### src/rtl/activation_scheduler_if.sv
// Handshake, configuration and status bundle between the accumulator stream,
// the activation scheduler and the output buffer.
`ifndef DATA_WIDTH
`define DATA_WIDTH 8
`endif

interface activation_scheduler_if #(
  parameter int DATA_WIDTH = `DATA_WIDTH,
  parameter int CNT_WIDTH  = 16
);
  logic                         start;
  logic [CNT_WIDTH-1:0]         cfg_num_elems;
  logic                         cfg_relu_en;
  logic                         abort;
  logic                         in_valid;
  logic                         in_ready;
  logic signed [DATA_WIDTH-1:0] in_data;
  logic                         out_valid;
  logic                         out_ready;
  logic signed [DATA_WIDTH-1:0] out_data;
  logic                         out_last;
  logic                         busy;
  logic                         done;
  logic [CNT_WIDTH-1:0]         clamp_cnt;

  modport master (
    output start, cfg_num_elems, cfg_relu_en, abort, in_valid, in_data, out_ready,
    input  in_ready, out_valid, out_data, out_last, busy, done, clamp_cnt
  );

  modport slave (
    input  start, cfg_num_elems, cfg_relu_en, abort, in_valid, in_data, out_ready,
    output in_ready, out_valid, out_data, out_last, busy, done, clamp_cnt
  );
endinterface

### src/rtl/activation_scheduler.sv
// Streams one configured burst of accumulator values through an optional ReLU
// into a single output register, with last flag, done pulse and clamp count.
`ifndef DATA_WIDTH
`define DATA_WIDTH 8
`endif

module activation_scheduler #(
  parameter int DATA_WIDTH = `DATA_WIDTH,
  parameter int CNT_WIDTH  = 16
) (
  input  logic                 clk,
  input  logic                 rst,
  activation_scheduler_if.slave bus
);
  localparam logic [1:0] S_IDLE  = 2'd0;
  localparam logic [1:0] S_RUN   = 2'd1;
  localparam logic [1:0] S_DRAIN = 2'd2;
  localparam logic [1:0] S_DONE  = 2'd3;
  localparam logic [CNT_WIDTH-1:0] ONE = {{(CNT_WIDTH-1){1'b0}}, 1'b1};

  logic [1:0]            state_q, state_d;
  logic [CNT_WIDTH-1:0]  num_elems_q, num_elems_d;
  logic [CNT_WIDTH-1:0]  elem_cnt_q, elem_cnt_d;
  logic [CNT_WIDTH-1:0]  clamp_cnt_q, clamp_cnt_d;
  logic                  relu_en_q, relu_en_d;
  logic                  out_valid_q, out_valid_d;
  logic                  out_last_q, out_last_d;
  logic [DATA_WIDTH-1:0] out_data_q, out_data_d;

  logic in_ready;
  logic accept;
  logic clamp;
  logic last_elem;

  // abort blocks acceptance in its own cycle so no element slips into a cancelled burst
  assign in_ready  = (state_q == S_RUN) && !bus.abort && (!out_valid_q || bus.out_ready);
  assign accept    = in_ready && bus.in_valid;
  assign clamp     = relu_en_q && bus.in_data[DATA_WIDTH-1];
  assign last_elem = (elem_cnt_q == num_elems_q - ONE);

  always_comb begin
    state_d     = state_q;
    num_elems_d = num_elems_q;
    relu_en_d   = relu_en_q;
    elem_cnt_d  = elem_cnt_q;
    clamp_cnt_d = clamp_cnt_q;
    out_valid_d = out_valid_q;
    out_last_d  = out_last_q;
    out_data_d  = out_data_q;
    case (state_q)
      S_IDLE: begin
        if (bus.start) begin
          num_elems_d = bus.cfg_num_elems;
          relu_en_d   = bus.cfg_relu_en;
          elem_cnt_d  = '0;
          clamp_cnt_d = '0;
          state_d     = (bus.cfg_num_elems == '0) ? S_DONE : S_RUN;
        end
      end
      S_RUN: begin
        if (bus.abort) begin
          state_d     = S_IDLE;
          out_valid_d = 1'b0;
          out_last_d  = 1'b0;
        end else if (accept) begin
          out_data_d  = clamp ? '0 : bus.in_data;
          out_valid_d = 1'b1;
          out_last_d  = last_elem;
          elem_cnt_d  = elem_cnt_q + ONE;
          if (clamp) begin
            clamp_cnt_d = clamp_cnt_q + ONE;
          end
          if (last_elem) begin
            state_d = S_DRAIN;
          end
        end else if (out_valid_q && bus.out_ready) begin
          out_valid_d = 1'b0;
        end
      end
      S_DRAIN: begin
        if (bus.abort) begin
          state_d     = S_IDLE;
          out_valid_d = 1'b0;
          out_last_d  = 1'b0;
        end else if (out_valid_q && bus.out_ready) begin
          out_valid_d = 1'b0;
          out_last_d  = 1'b0;
          state_d     = S_DONE;
        end
      end
      default: begin
        state_d = S_IDLE;
      end
    endcase
  end

  always_ff @(posedge clk or posedge rst) begin
    if (rst) begin
      state_q     <= S_IDLE;
      num_elems_q <= '0;
      relu_en_q   <= 1'b0;
      elem_cnt_q  <= '0;
      clamp_cnt_q <= '0;
      out_valid_q <= 1'b0;
      out_last_q  <= 1'b0;
      out_data_q  <= '0;
    end else begin
      state_q     <= state_d;
      num_elems_q <= num_elems_d;
      relu_en_q   <= relu_en_d;
      elem_cnt_q  <= elem_cnt_d;
      clamp_cnt_q <= clamp_cnt_d;
      out_valid_q <= out_valid_d;
      out_last_q  <= out_last_d;
      out_data_q  <= out_data_d;
    end
  end

  assign bus.in_ready  = in_ready;
  assign bus.out_valid = out_valid_q;
  assign bus.out_data  = out_data_q;
  assign bus.out_last  = out_last_q;
  assign bus.busy      = (state_q == S_RUN) || (state_q == S_DRAIN);
  assign bus.done      = (state_q == S_DONE);
  assign bus.clamp_cnt = clamp_cnt_q;
endmodule

### src/flat_wrapper.sv
// flat-port wrapper written by rule: the top's interface ports become plain ports
module activation_scheduler_flat 
#(
  parameter int DATA_WIDTH = `DATA_WIDTH,
  parameter int CNT_WIDTH  = 16
)
  (clk, rst, bus_start, bus_cfg_num_elems, bus_cfg_relu_en, bus_abort, bus_in_valid, bus_in_data, bus_out_ready, bus_in_ready, bus_out_valid, bus_out_data, bus_out_last, bus_busy, bus_done, bus_clamp_cnt);
  activation_scheduler_if #(.DATA_WIDTH(DATA_WIDTH), .CNT_WIDTH(CNT_WIDTH)) bus_i ();
  input  logic clk;
  input  logic rst;
  input wire logic [$bits(bus_i.start)-1:0] bus_start;
  input wire logic [$bits(bus_i.cfg_num_elems)-1:0] bus_cfg_num_elems;
  input wire logic [$bits(bus_i.cfg_relu_en)-1:0] bus_cfg_relu_en;
  input wire logic [$bits(bus_i.abort)-1:0] bus_abort;
  input wire logic [$bits(bus_i.in_valid)-1:0] bus_in_valid;
  input wire logic [$bits(bus_i.in_data)-1:0] bus_in_data;
  input wire logic [$bits(bus_i.out_ready)-1:0] bus_out_ready;
  output wire logic [$bits(bus_i.in_ready)-1:0] bus_in_ready;
  output wire logic [$bits(bus_i.out_valid)-1:0] bus_out_valid;
  output wire logic [$bits(bus_i.out_data)-1:0] bus_out_data;
  output wire logic [$bits(bus_i.out_last)-1:0] bus_out_last;
  output wire logic [$bits(bus_i.busy)-1:0] bus_busy;
  output wire logic [$bits(bus_i.done)-1:0] bus_done;
  output wire logic [$bits(bus_i.clamp_cnt)-1:0] bus_clamp_cnt;
  assign bus_i.start = bus_start;
  assign bus_i.cfg_num_elems = bus_cfg_num_elems;
  assign bus_i.cfg_relu_en = bus_cfg_relu_en;
  assign bus_i.abort = bus_abort;
  assign bus_i.in_valid = bus_in_valid;
  assign bus_i.in_data = bus_in_data;
  assign bus_i.out_ready = bus_out_ready;
  assign bus_in_ready = bus_i.in_ready;
  assign bus_out_valid = bus_i.out_valid;
  assign bus_out_data = bus_i.out_data;
  assign bus_out_last = bus_i.out_last;
  assign bus_busy = bus_i.busy;
  assign bus_done = bus_i.done;
  assign bus_clamp_cnt = bus_i.clamp_cnt;
  activation_scheduler #(.DATA_WIDTH(DATA_WIDTH), .CNT_WIDTH(CNT_WIDTH)) u_core (.clk(clk), .rst(rst), .bus(bus_i));
endmodule
### config.mk
export PLATFORM = ihp-sg13g2
export DESIGN_NAME = activation_scheduler_flat
export DESIGN_NICKNAME = d
export VERILOG_FILES = /design/src/rtl/activation_scheduler_if.sv /design/src/rtl/activation_scheduler.sv /design/src/flat_wrapper.sv
export SDC_FILE = /design/constraint.sdc
export NUM_CORES = 1
export LEC_CHECK = 0
export ABC_AREA = 1
export BUFFER_PORTS_ARGS = -buffer_cell sg13g2_buf_2
export CAP_MARGIN = 20
export CORE_AREA = 20 20 135 138
export DETAILED_ROUTE_END_ITERATION = 8
export DIE_AREA = 0 0 155 158
export GPL_TIMING_DRIVEN = 0
export PLACE_DENSITY = 0.67
export SYNTH_ARGS = -nofsm -noshare
export SYNTH_HDL_FRONTEND = slang
export SYNTH_SLANG_ARGS = --single-unit
### constraint.sdc
create_clock -name clk -period 2.9 [get_ports clk]
set_input_delay 0.29 -clock clk [delete_from_list [all_inputs] [get_ports clk]]
set_output_delay 0.29 -clock clk [all_outputs]
set_load 0.01 [all_outputs]
==> Yosys cells after proc, flatten, opt, wreduce, memory -nomap -nowiden <==
Index checks and enable logic that the tools add are counted.
W data, S select, Z words.
{ "word_totals": {"register_bits": 61, "output_inout_bits": 29, "wordCells": 69} }
{ "op_classes": {"add_sub_neg": 3, "n_eq_ne": 11, "n_mux": 27, "bitwise": 1, "n_reduce_logical": 19} }
{ "ops": {"columns": ["cell", "n"], "rows": [
  ["$mux W16", 6],
  ["$pmux W16 S2", 2],
  ["$add A16 B1 Y16 const B", 2],
  ["$eq A16 B16 Y1", 1],
  ["$logic_not A16 Y1", 1],
  ["$sub A16 B1 Y16 const B", 1],
  ["$mux W2", 7],
  ["$ne A3 B2 Y1 const B", 3],
  ["$mux W1", 8],
  ["$mux W8", 1],
  ["$reduce_and A4 Y1", 2],
  ["$pmux W2 S3", 1],
  ["$reduce_and A3 Y1", 2],
  ["$logic_and A1 B1 Y1", 5],
  ["$reduce_and A5 Y1", 1],
  ["$eq A2 B2 Y1 const B", 2],
  ["$ne A2 B1 Y1 const B", 2],
  ["$ne A2 B2 Y1 const B", 2],
  ["$pmux W1 S2", 2],
  ["$reduce_bool A2 Y1", 2],
  ["$eq A2 B1 Y1 const B", 1],
  ["$logic_not A1 Y1", 2],
  ["$logic_not A2 Y1", 1],
  ["$logic_or A1 B1 Y1", 2],
  ["2 further kinds", 2]
]} }

==> Depth between registers and ports, before layout <==
Gate-level depths: netlist of run 1.
{ "logic_depth": {"word_depth": 7, "mapped_depth": 20, "depth_no_buf": 20} }

==> Worst setup path after synthesis of run 1 <==
No wires, ideal clock.
{ "synth_timing": {"kind": "reg-to-reg", "start": "reg u_core.num_elems_q[1]", "end": "reg u_core.state_q[0]", "t_arrival_ns": 1.433, "slack_ns": 1.348, "stages_incl_launch_ff": 16, "n_path_buf": 0, "synth_period_minus_slack_ns": 1.552, "cell_sequence": "dfrbpq_1 -> nor2_2 -> nand3_1 -> nor3_2 -> nand3_1 -> o21ai_1 -> nand2_1 -> xor2_1 -> nor2_1 -> nand3_1 -> nor2b_1 -> nand3_1 -> nand2_2 -> nand2_2 -> nand2_1 -> nand2_1"} }
{ "synth_via": {"elab_chain_len": 4} }
{ "synth_rtl": {"columns": ["item", "line_no", "rtl"], "rows": [
  ["start, declared", "activation_scheduler.sv:22", "logic [CNT_WIDTH-1:0] num_elems_q, num_elems_d;"],
  ["start signal, assigned", "activation_scheduler.sv:109", "num_elems_q <= num_elems_d;"],
  ["$sub A16 B1 Y16", "activation_scheduler.sv:39", "assign last_elem = (elem_cnt_q == num_elems_q - ONE);"],
  ["$eq A16 B16 Y1", "activation_scheduler.sv:39", null],
  ["$ne A3 B2 Y1 (no line)", null, null],
  ["$reduce_and A4 Y1 (no line)", null, null],
  ["end signal, assigned", "activation_scheduler.sv:108", "state_q <= state_d;"],
  ["end, declared", "activation_scheduler.sv:21", "logic [1:0] state_q, state_d;"]
]} }
No other way between the ends.
A chain may end at the register's enable or synchronous reset.

==> Worst setup path in the final report of run 1 <==
Ends and elaborated chain as after synthesis.

==> results.py, run 1 <==
metrics = {
    "pwr": {
        "p_seq_share_pct": 53.5,
        "p_per_area_nw_per_um2": 419,
        "p_leak_nw": 412,
        "switching_share_pct": 26.6,
        "p_sw_w": 0.000772,
        "intPower_w": 0.00213,
        "combPwrFrac_pct": 23.6,
        "peakVddDrop_mv": 4.49,
        "pwr-share-clk_pct": 22.9,
    },
    "outcome": {
        "violations": "max-fanout violations",
        "status": "finished, violations left",
    },
    "clock_tree": {
        "ctsHtreeMaxLevel": 4,
        "cts_tree": "built",
        "clock_latency_ns": 0.33,
        "numCtsBuffers": 17,
        "post-cts-setup-buffers": 0,
        "postCtsResizedCells": 0,
        "holdBufCountCts": 0,
        "cts_sinks": 61,
        "cts_root_buffer": "buf_4",
        "clockBufferDepth": 2,
        "clk_pin_slew_ns": 0.03,
    },
    "grt": {
        "grt.metal3_usage_pct": 11.7,
        "antenna_found_initial": 0,
        "gr-usage-metal2_pct": 17.0,
        "metal4_usage_pct": 0.0581,
        "first_global_vias": 3086,
        "track_usage_pct": 7.03,
        "grt_max_degree": 17,
        "overflow": 0,
        "grt_pass1_wl_um": 19200,
        "grt-busiest-layer": "Metal2",
    },
    "logic_synthesis": {
        "synthTopCellsByArea": "dfrbpq_1 (51%), nand2_1 (8.4%), inv_1 (5.8%), nor2_1 (5.5%), o21ai_1 (5.3%)",
        "syn_area_per_cell_um2": 14.4,
        "syn_area_um2": 5840,
        "synth_cell_types": 22,
        "synth_cells": 405,
        "yosys.area.top_type": "dfrbpq_1",
        "synth_ff_type": "dfrbpq_1",
        "synth_top_area_share_pct": 51.2,
        "syn_nets": 436,
        "yosysWarningCount": 1,
        "synth-seq-cells": 61,
        "synth_most_common_cell": "nand2_1",
        "seq_area_frac_synth_pct": 51.2,
        "synth_commonest_cells": "nand2_1 (68), inv_1 (62), dfrbpq_1 (61), nor2_1 (44), o21ai_1 (34)",
    },
    "critical_path": {
        "path_delay_family": "simple AND/OR/NAND/NOR gates",
        "path_cells": "nor2_2, nand4_1, nor3_1, nand4_1, nor3_1, nand2_1, xnor2_1, nand2_1, nor2b_1, nand3_1, nand2_2, nand3_1, nand2_1",
        "r2r_end": "u_core.state_q[0]$_DFFE_PP0P_",
        "crit_required_ns": 3.11,
        "worst-path-buf-inv": 0,
        "critPathLaunchType": "register",
        "crit_start": "u_core.num_elems_q[1]$_DFFE_PP0P_",
        "cp.arrival_ns": 2.17,
        "slowest_delay_ns": 0.22,
        "path_depth": 13,
        "endpoint": "u_core.state_q[0]$_DFFE_PP0P_",
        "path_class": "reg -> reg",
        "r2r_slack_ns": 0.94,
        "end_kind": "register",
        "r2r-start": "u_core.num_elems_q[1]$_DFFE_PP0P_",
        "crit_slowest_cell": "dfrbpq_1",
        "cpMostUsedCell": "nand2_1",
        "worstPathMaxFanout": 4,
        "ff2ff_path_depth": 13,
    },
    "cells_and_area": {
        "diodes": 0,
        "fill_cells": 758,
        "layout.nets": 532,
        "syn_to_final_growth_pct": 18.4,
        "final_util_pct": 53.2,
        "drive_above_1_share_pct": 16.9,
    },
    "placed_design": {
        "routabilityCongestion": 0.534,
        "port_buffers": 59,
        "place_hpwl_um": 9450,
    },
    "floorplanning": {
        "start_util_pct": 44.9,
        "core_um2": 13000,
        "io_pins": 60,
        "taps": 0,
        "die-area_um2": 24500,
        "die_h_um": 158,
        "chipWidth_um": 155,
        "row_count": 30,
    },
    "sta": {
        "rsz0062_at_grt": "no",
        "final.min_clock_period_ns": 1.96,
        "relSlewSlack_pct": 86.9,
        "tns_ns": 0,
        "finalHoldViolations": 0,
        "finalMaxSlewViolations": 0,
        "skew_ns": 0.00322,
        "worstMarginPinSlew_ns": 0.329,
        "setup_viol": 0,
        "max_freq_mhz": 511,
        "finalCritPeriodShare_pct": 67.4,
        "fanout_violations": 1,
    },
    "drt": {
        "routed_wl_um": 12000,
        "num_vias": 2947,
        "drc": 0,
        "dr.pass1.iters": 4,
        "drtIter0Drc": 157,
        "vias_per_cell": 5.87,
        "detail-route-antenna-nets": 0,
        "avgRoutedWirePerCell_um": 23.9,
    },
    "run": {
        "cap_violations": 0,
    },
    "worst_hold_path": {
        "min_path_type": "in -> reg",
    },
}
==> through the flow <==
| stage | total power, W | hold slack (ns) | setup slack, ns | cell area (µm²) | std cells |
|---|---|---|---|---|---|
| floorplan | 0.00200 | 0.285 | 1.33 | 5840 | 405 |
| global placement | 0.00220 | 0.276 | 0.833 | 6380 | 464 |
| detailed placement | 0.00224 | 0.281 | 0.942 | 6510 | 482 |
| CTS | 0.00292 | 0.120 | 0.922 | 6910 | 502 |
| global route | 0.00306 | 0.113 | 0.689 | 6910 | 502 |
| finish | 0.00290 | 0.135 | 0.944 | 6910 | 502 |
==> kinds of logic (layout without fill, tap and decap cells) <==
group / Yosys count / in the layout / synth area share (%)
AOI/OAI and AO/OA: 68 / 68 / 10.9
xor gates and xnor gates: 14 / 14 / 3.48
buffers and inverters: 70 / 167 / 6.77
DFF: 61 / 61 / 51.2
muxes: 3 / 3 / 0.932
and+or+nand+nor: 189 / 189 / 26.7
==> worst min-delay path by stage <==
stage,start,end,depth (start not counted)
after floorplan,u_core.elem_cnt_q[5]$_DFFE_PP0P_,u_core.elem_cnt_q[5]$_DFFE_PP0P_,2
after global placement,u_core.bus.out_data[3]$_DFFE_PP0P_,u_core.bus.out_data[3]$_DFFE_PP0P_,2
after detailed placement,u_core.bus.out_data[2]$_DFFE_PP0P_,u_core.bus.out_data[2]$_DFFE_PP0P_,2
after CTS,bus_cfg_num_elems[11],u_core.num_elems_q[11]$_DFFE_PP0P_,3
after global routing,bus_cfg_num_elems[7],u_core.num_elems_q[7]$_DFFE_PP0P_,3
final,bus_cfg_num_elems[7],u_core.num_elems_q[7]$_DFFE_PP0P_,3
==> layer usage <==
| metal | vias to the layer above | wire length (µm) |
|---|---|---|
| Metal5 | - | 0 |
| Metal3 | 48 | 5640 |
| Metal2 | 1340 | 6180 |
| Metal4 | 0 | 154 |
| Metal1 | 1559 | - |
==> power groups by stage <==
stage / Combinational, W / Sequential (W) / Clock [W]
after floorplan: 0.000448 / 0.00155 / 0
after global placement: 0.000644 / 0.00156 / 0
after detailed placement: 0.000684 / 0.00156 / 0
after CTS: 0.000687 / 0.00155 / 0.000682
after global routing: 0.000775 / 0.00157 / 0.000714
final: 0.000684 / 0.00155 / 0.000665
==> cell type report <==
cell class              count  area (µm²)  area share (%)
repair buffers             77         666            9.63
clock buffers              17         392            5.67
plain buffers               8        58.1           0.840
inverters                  62         337            4.88
multi-input cells         274        2460            35.5
flip-flops and latches     61        2990            43.2
clock inverters             3        16.3           0.236
==> worst reg2reg max path, stage by stage (launching register included) <==
cell and delay (ns):
dfrbpq_1 0.22, nor2_2 0.09, nand4_1 0.20, nor3_1 0.14, nand4_1 0.21, nor3_1 0.21
nand2_1 0.15, xnor2_1 0.14, nand2_1 0.04, nor2b_1 0.10, nand3_1 0.15, nand2_2 0.07
nand3_1 0.08, nand2_1 0.05
==> cell usage in the layout, fill, tap and decap left out, types with 4 or more instances in the layout <==
master    instances
nand2_1          68
xor2_1            4
inv_1            65
dfrbpq_1         61
buf_1            26
nand4_1           7
a21oi_1          30
nand3_1          23
buf_2            59
nor3_1           22
nor2_1           44
nor4_1            6
xnor2_1          10
nor2b_1           5
o21ai_1          34
buf_8            16
==> flip-flops by register name, summed over array words and instances, names as in the netlist <==
signal	cells
u_core.bus.out_data	8
u_core.num_elems_q	16
u_core.bus.clamp_cnt	16
u_core.relu_en_q	1
u_core.bus.out_last	1
u_core.elem_cnt_q	16
u_core.bus.out_valid	1
u_core.state_q	2
Power figures use the tool's default switching activity.
==> inputs of run 2 (changes only) <==
- clock period: 2.9 -> 1.8 ns (I/O delays scaled with it)
==> run 2 against run 1 <==
Critical endpoint unchanged. Highest routed layer is now Metal5. Largest cell class unchanged. The run still ends with max-fanout violations unresolved. Clock skew barely moved. Worst hold slack got worse by 0.11 ns. Final area grew 2.5%. Largest power group unchanged.
==> results.py, run 2 (synthesis results as in run 1) <==
metrics = {
    "cells_and_area": {
        "final_util_pct": 54.5,
        "most-common-layout-cells": "nand2_1 (66), inv_1 (63), buf_2 (61), dfrbpq_1 (59), nor2_1 (37)",
        "syn_to_final_growth_pct": 21.4,
        "diodes": 0,
        "fin_cells": 516,
        "fill_cells": 734,
        "final_common_cell": "nand2_1",
        "drive_above_1_share_pct": 20.2,
        "final_cell_area_um2": 7090,
        "layout.nets": 546,
    },
    "sta": {
        "finalMaxSlewViolations": 0,
        "max_freq_mhz": 566,
        "worstMarginPinSlew_ns": 0.337,
        "skew_ns": 0.00331,
        "rsz0062_at_grt": "yes",
        "fanout_violations": 1,
        "fin_ws_ns": 0.0323,
        "whs_ns": 0.0258,
        "finalHoldViolations": 0,
        "finalCritPeriodShare_pct": 98.2,
        "setup_viol": 0,
        "final.min_clock_period_ns": 1.77,
        "relSlewSlack_pct": 86.6,
    },
    "drt": {
        "metal3WireLength_um": 5720,
        "wl_metal4_um": 182,
        "avgRoutedWirePerCell_um": 23.6,
        "routed_wl_um": 12200,
        "drtIter0Drc": 170,
        "dr.pass1.iters": 4,
        "num_vias": 2986,
        "wl_metal2_um": 6280,
        "vias_per_cell": 5.79,
        "detail-route-antenna-nets": 0,
        "drc": 0,
    },
    "clock_tree": {
        "numCtsBuffers": 17,
        "clockBufferDepth": 2,
        "cts_tree": "built",
        "ctsHtreeMaxLevel": 4,
        "clk_pin_slew_ns": 0.03,
        "cts_sinks": 61,
        "cts_root_buffer": "buf_4",
        "holdBufCountCts": 0,
        "clock_latency_ns": 0.33,
    },
    "placed_design": {
        "routabilityCongestion": 0.534,
        "port_buffers": 59,
        "place_hpwl_um": 9450,
        "dpl.cell_count": 482,
        "pre_cts_slack_ns": -0.158,
        "dpl_cell_area_um2": 6510,
    },
    "outcome": {
        "status": "finished, violations left",
        "violations": "max-fanout violations",
    },
    "pwr": {
        "peakVddDrop_mv": 6.45,
        "p_per_area_nw_per_um2": 670,
        "p_leak_nw": 406,
    },
    "critical_path": {
        "r2r-start": "u_core.num_elems_q[1]$_DFFE_PP0P_",
        "endpoint": "u_core.state_q[0]$_DFFE_PP0P_",
        "worstPathMaxFanout": 4,
        "ff2ff_path_depth": 14,
        "path_class": "reg -> reg",
        "critPathLaunchType": "register",
        "crit_start": "u_core.num_elems_q[1]$_DFFE_PP0P_",
        "r2r_end": "u_core.state_q[0]$_DFFE_PP0P_",
        "crit_required_ns": 2.01,
        "r2r_slack_ns": 0.03,
        "cp.arrival_ns": 1.98,
        "end_kind": "register",
    },
    "floorplanning": {
        "die_h_um": 158,
        "row_count": 30,
        "core_um2": 13000,
        "die-area_um2": 24500,
        "taps": 0,
        "start_util_pct": 44.9,
        "io_pins": 60,
        "chipWidth_um": 155,
    },
    "worst_hold_path": {
        "min_path_type": "in -> reg",
        "hold_depth": 3,
    },
    "grt": {
        "track_usage_pct": 7.09,
        "grt_pass1_wl_um": 19300,
        "antenna_found_initial": 0,
        "first_global_vias": 3114,
        "grt_max_degree": 17,
        "overflow": 0,
    },
    "run": {
        "cap_violations": 0,
    },
}
==> run 2: timing repair <==
| action | CTS | global route |
|---|---|---|
| setup buffers | 5 | 9 |
| pin swaps | 2 | 10 |
| gates resized for setup | 5 | 11 |
| setup endpoints to repair | 11 | 18 |
==> run 2: where the power goes <==
| group | switching (W) | internal, W | total [W] |
|---|---|---|---|
| Combinational | 0.000701 | 0.000475 | 0.00118 |
| Clock | 0.000395 | 0.000673 | 0.00107 |
| Sequential | 0.000180 | 0.00232 | 0.00250 |
==> run 2: per-stage QoR <==
stage / power [W] / setup TNS [ns]
final: 0.00475 / 0
after global routing: 0.00501 / -0.485
after CTS: 0.00474 / 0
after detailed placement: 0.00361 / -0.493
after global placement: 0.00355 / -8.82
after floorplan: 0.00322 / 0
==> run 2: worst max-delay path: stages (launching register included) <==
cell	delay, ns
dfrbpq_2	0.20
nor2_2	0.09
nand4_1	0.19
nor3_1	0.13
nand4_1	0.11
buf_2	0.11
nor3_2	0.12
nand2_2	0.09
xnor2_1	0.12
nand2_1	0.04
nor2b_1	0.10
nand3_1	0.15
nand2_2	0.07
nand3_1	0.08
nand2_1	0.05
==> run 2: worst min path at each step <==
stage,from,to
after floorplan,bus_cfg_num_elems[0],u_core.num_elems_q[0]$_DFFE_PP0P_
after global placement,u_core.bus.out_data[3]$_DFFE_PP0P_,u_core.bus.out_data[3]$_DFFE_PP0P_
after detailed placement,u_core.bus.out_data[2]$_DFFE_PP0P_,u_core.bus.out_data[2]$_DFFE_PP0P_
after CTS,bus_cfg_num_elems[11],u_core.num_elems_q[11]$_DFFE_PP0P_
after global routing,bus_cfg_num_elems[7],u_core.num_elems_q[7]$_DFFE_PP0P_
final,bus_cfg_num_elems[7],u_core.num_elems_q[7]$_DFFE_PP0P_
==> run 2: area by class of cell <==
class	instances	area [µm²]	share of cell area, %
clock buffers	17	392	5.53
clock inverters	3	16.3	0.230
plain buffers	8	58.1	0.819
inverters	62	341	4.81
flip-flops and latches	61	2990	42.2
multi-input cells	274	2500	35.3
repair buffers	91	786	11.1
==> run 2: per-layer routing <==
| layer | up-vias | global-route usage (%) | part of all wire, % |
|---|---|---|---|
| Metal2 | 1347 | 17.2 | 52 |
| Metal4 | 2 | 0.0581 | 1.5 |
| Metal1 | 1586 | - | - |
| Metal3 | 51 | 11.8 | 47 |
| Metal5 | - | 0 | 0.057 |
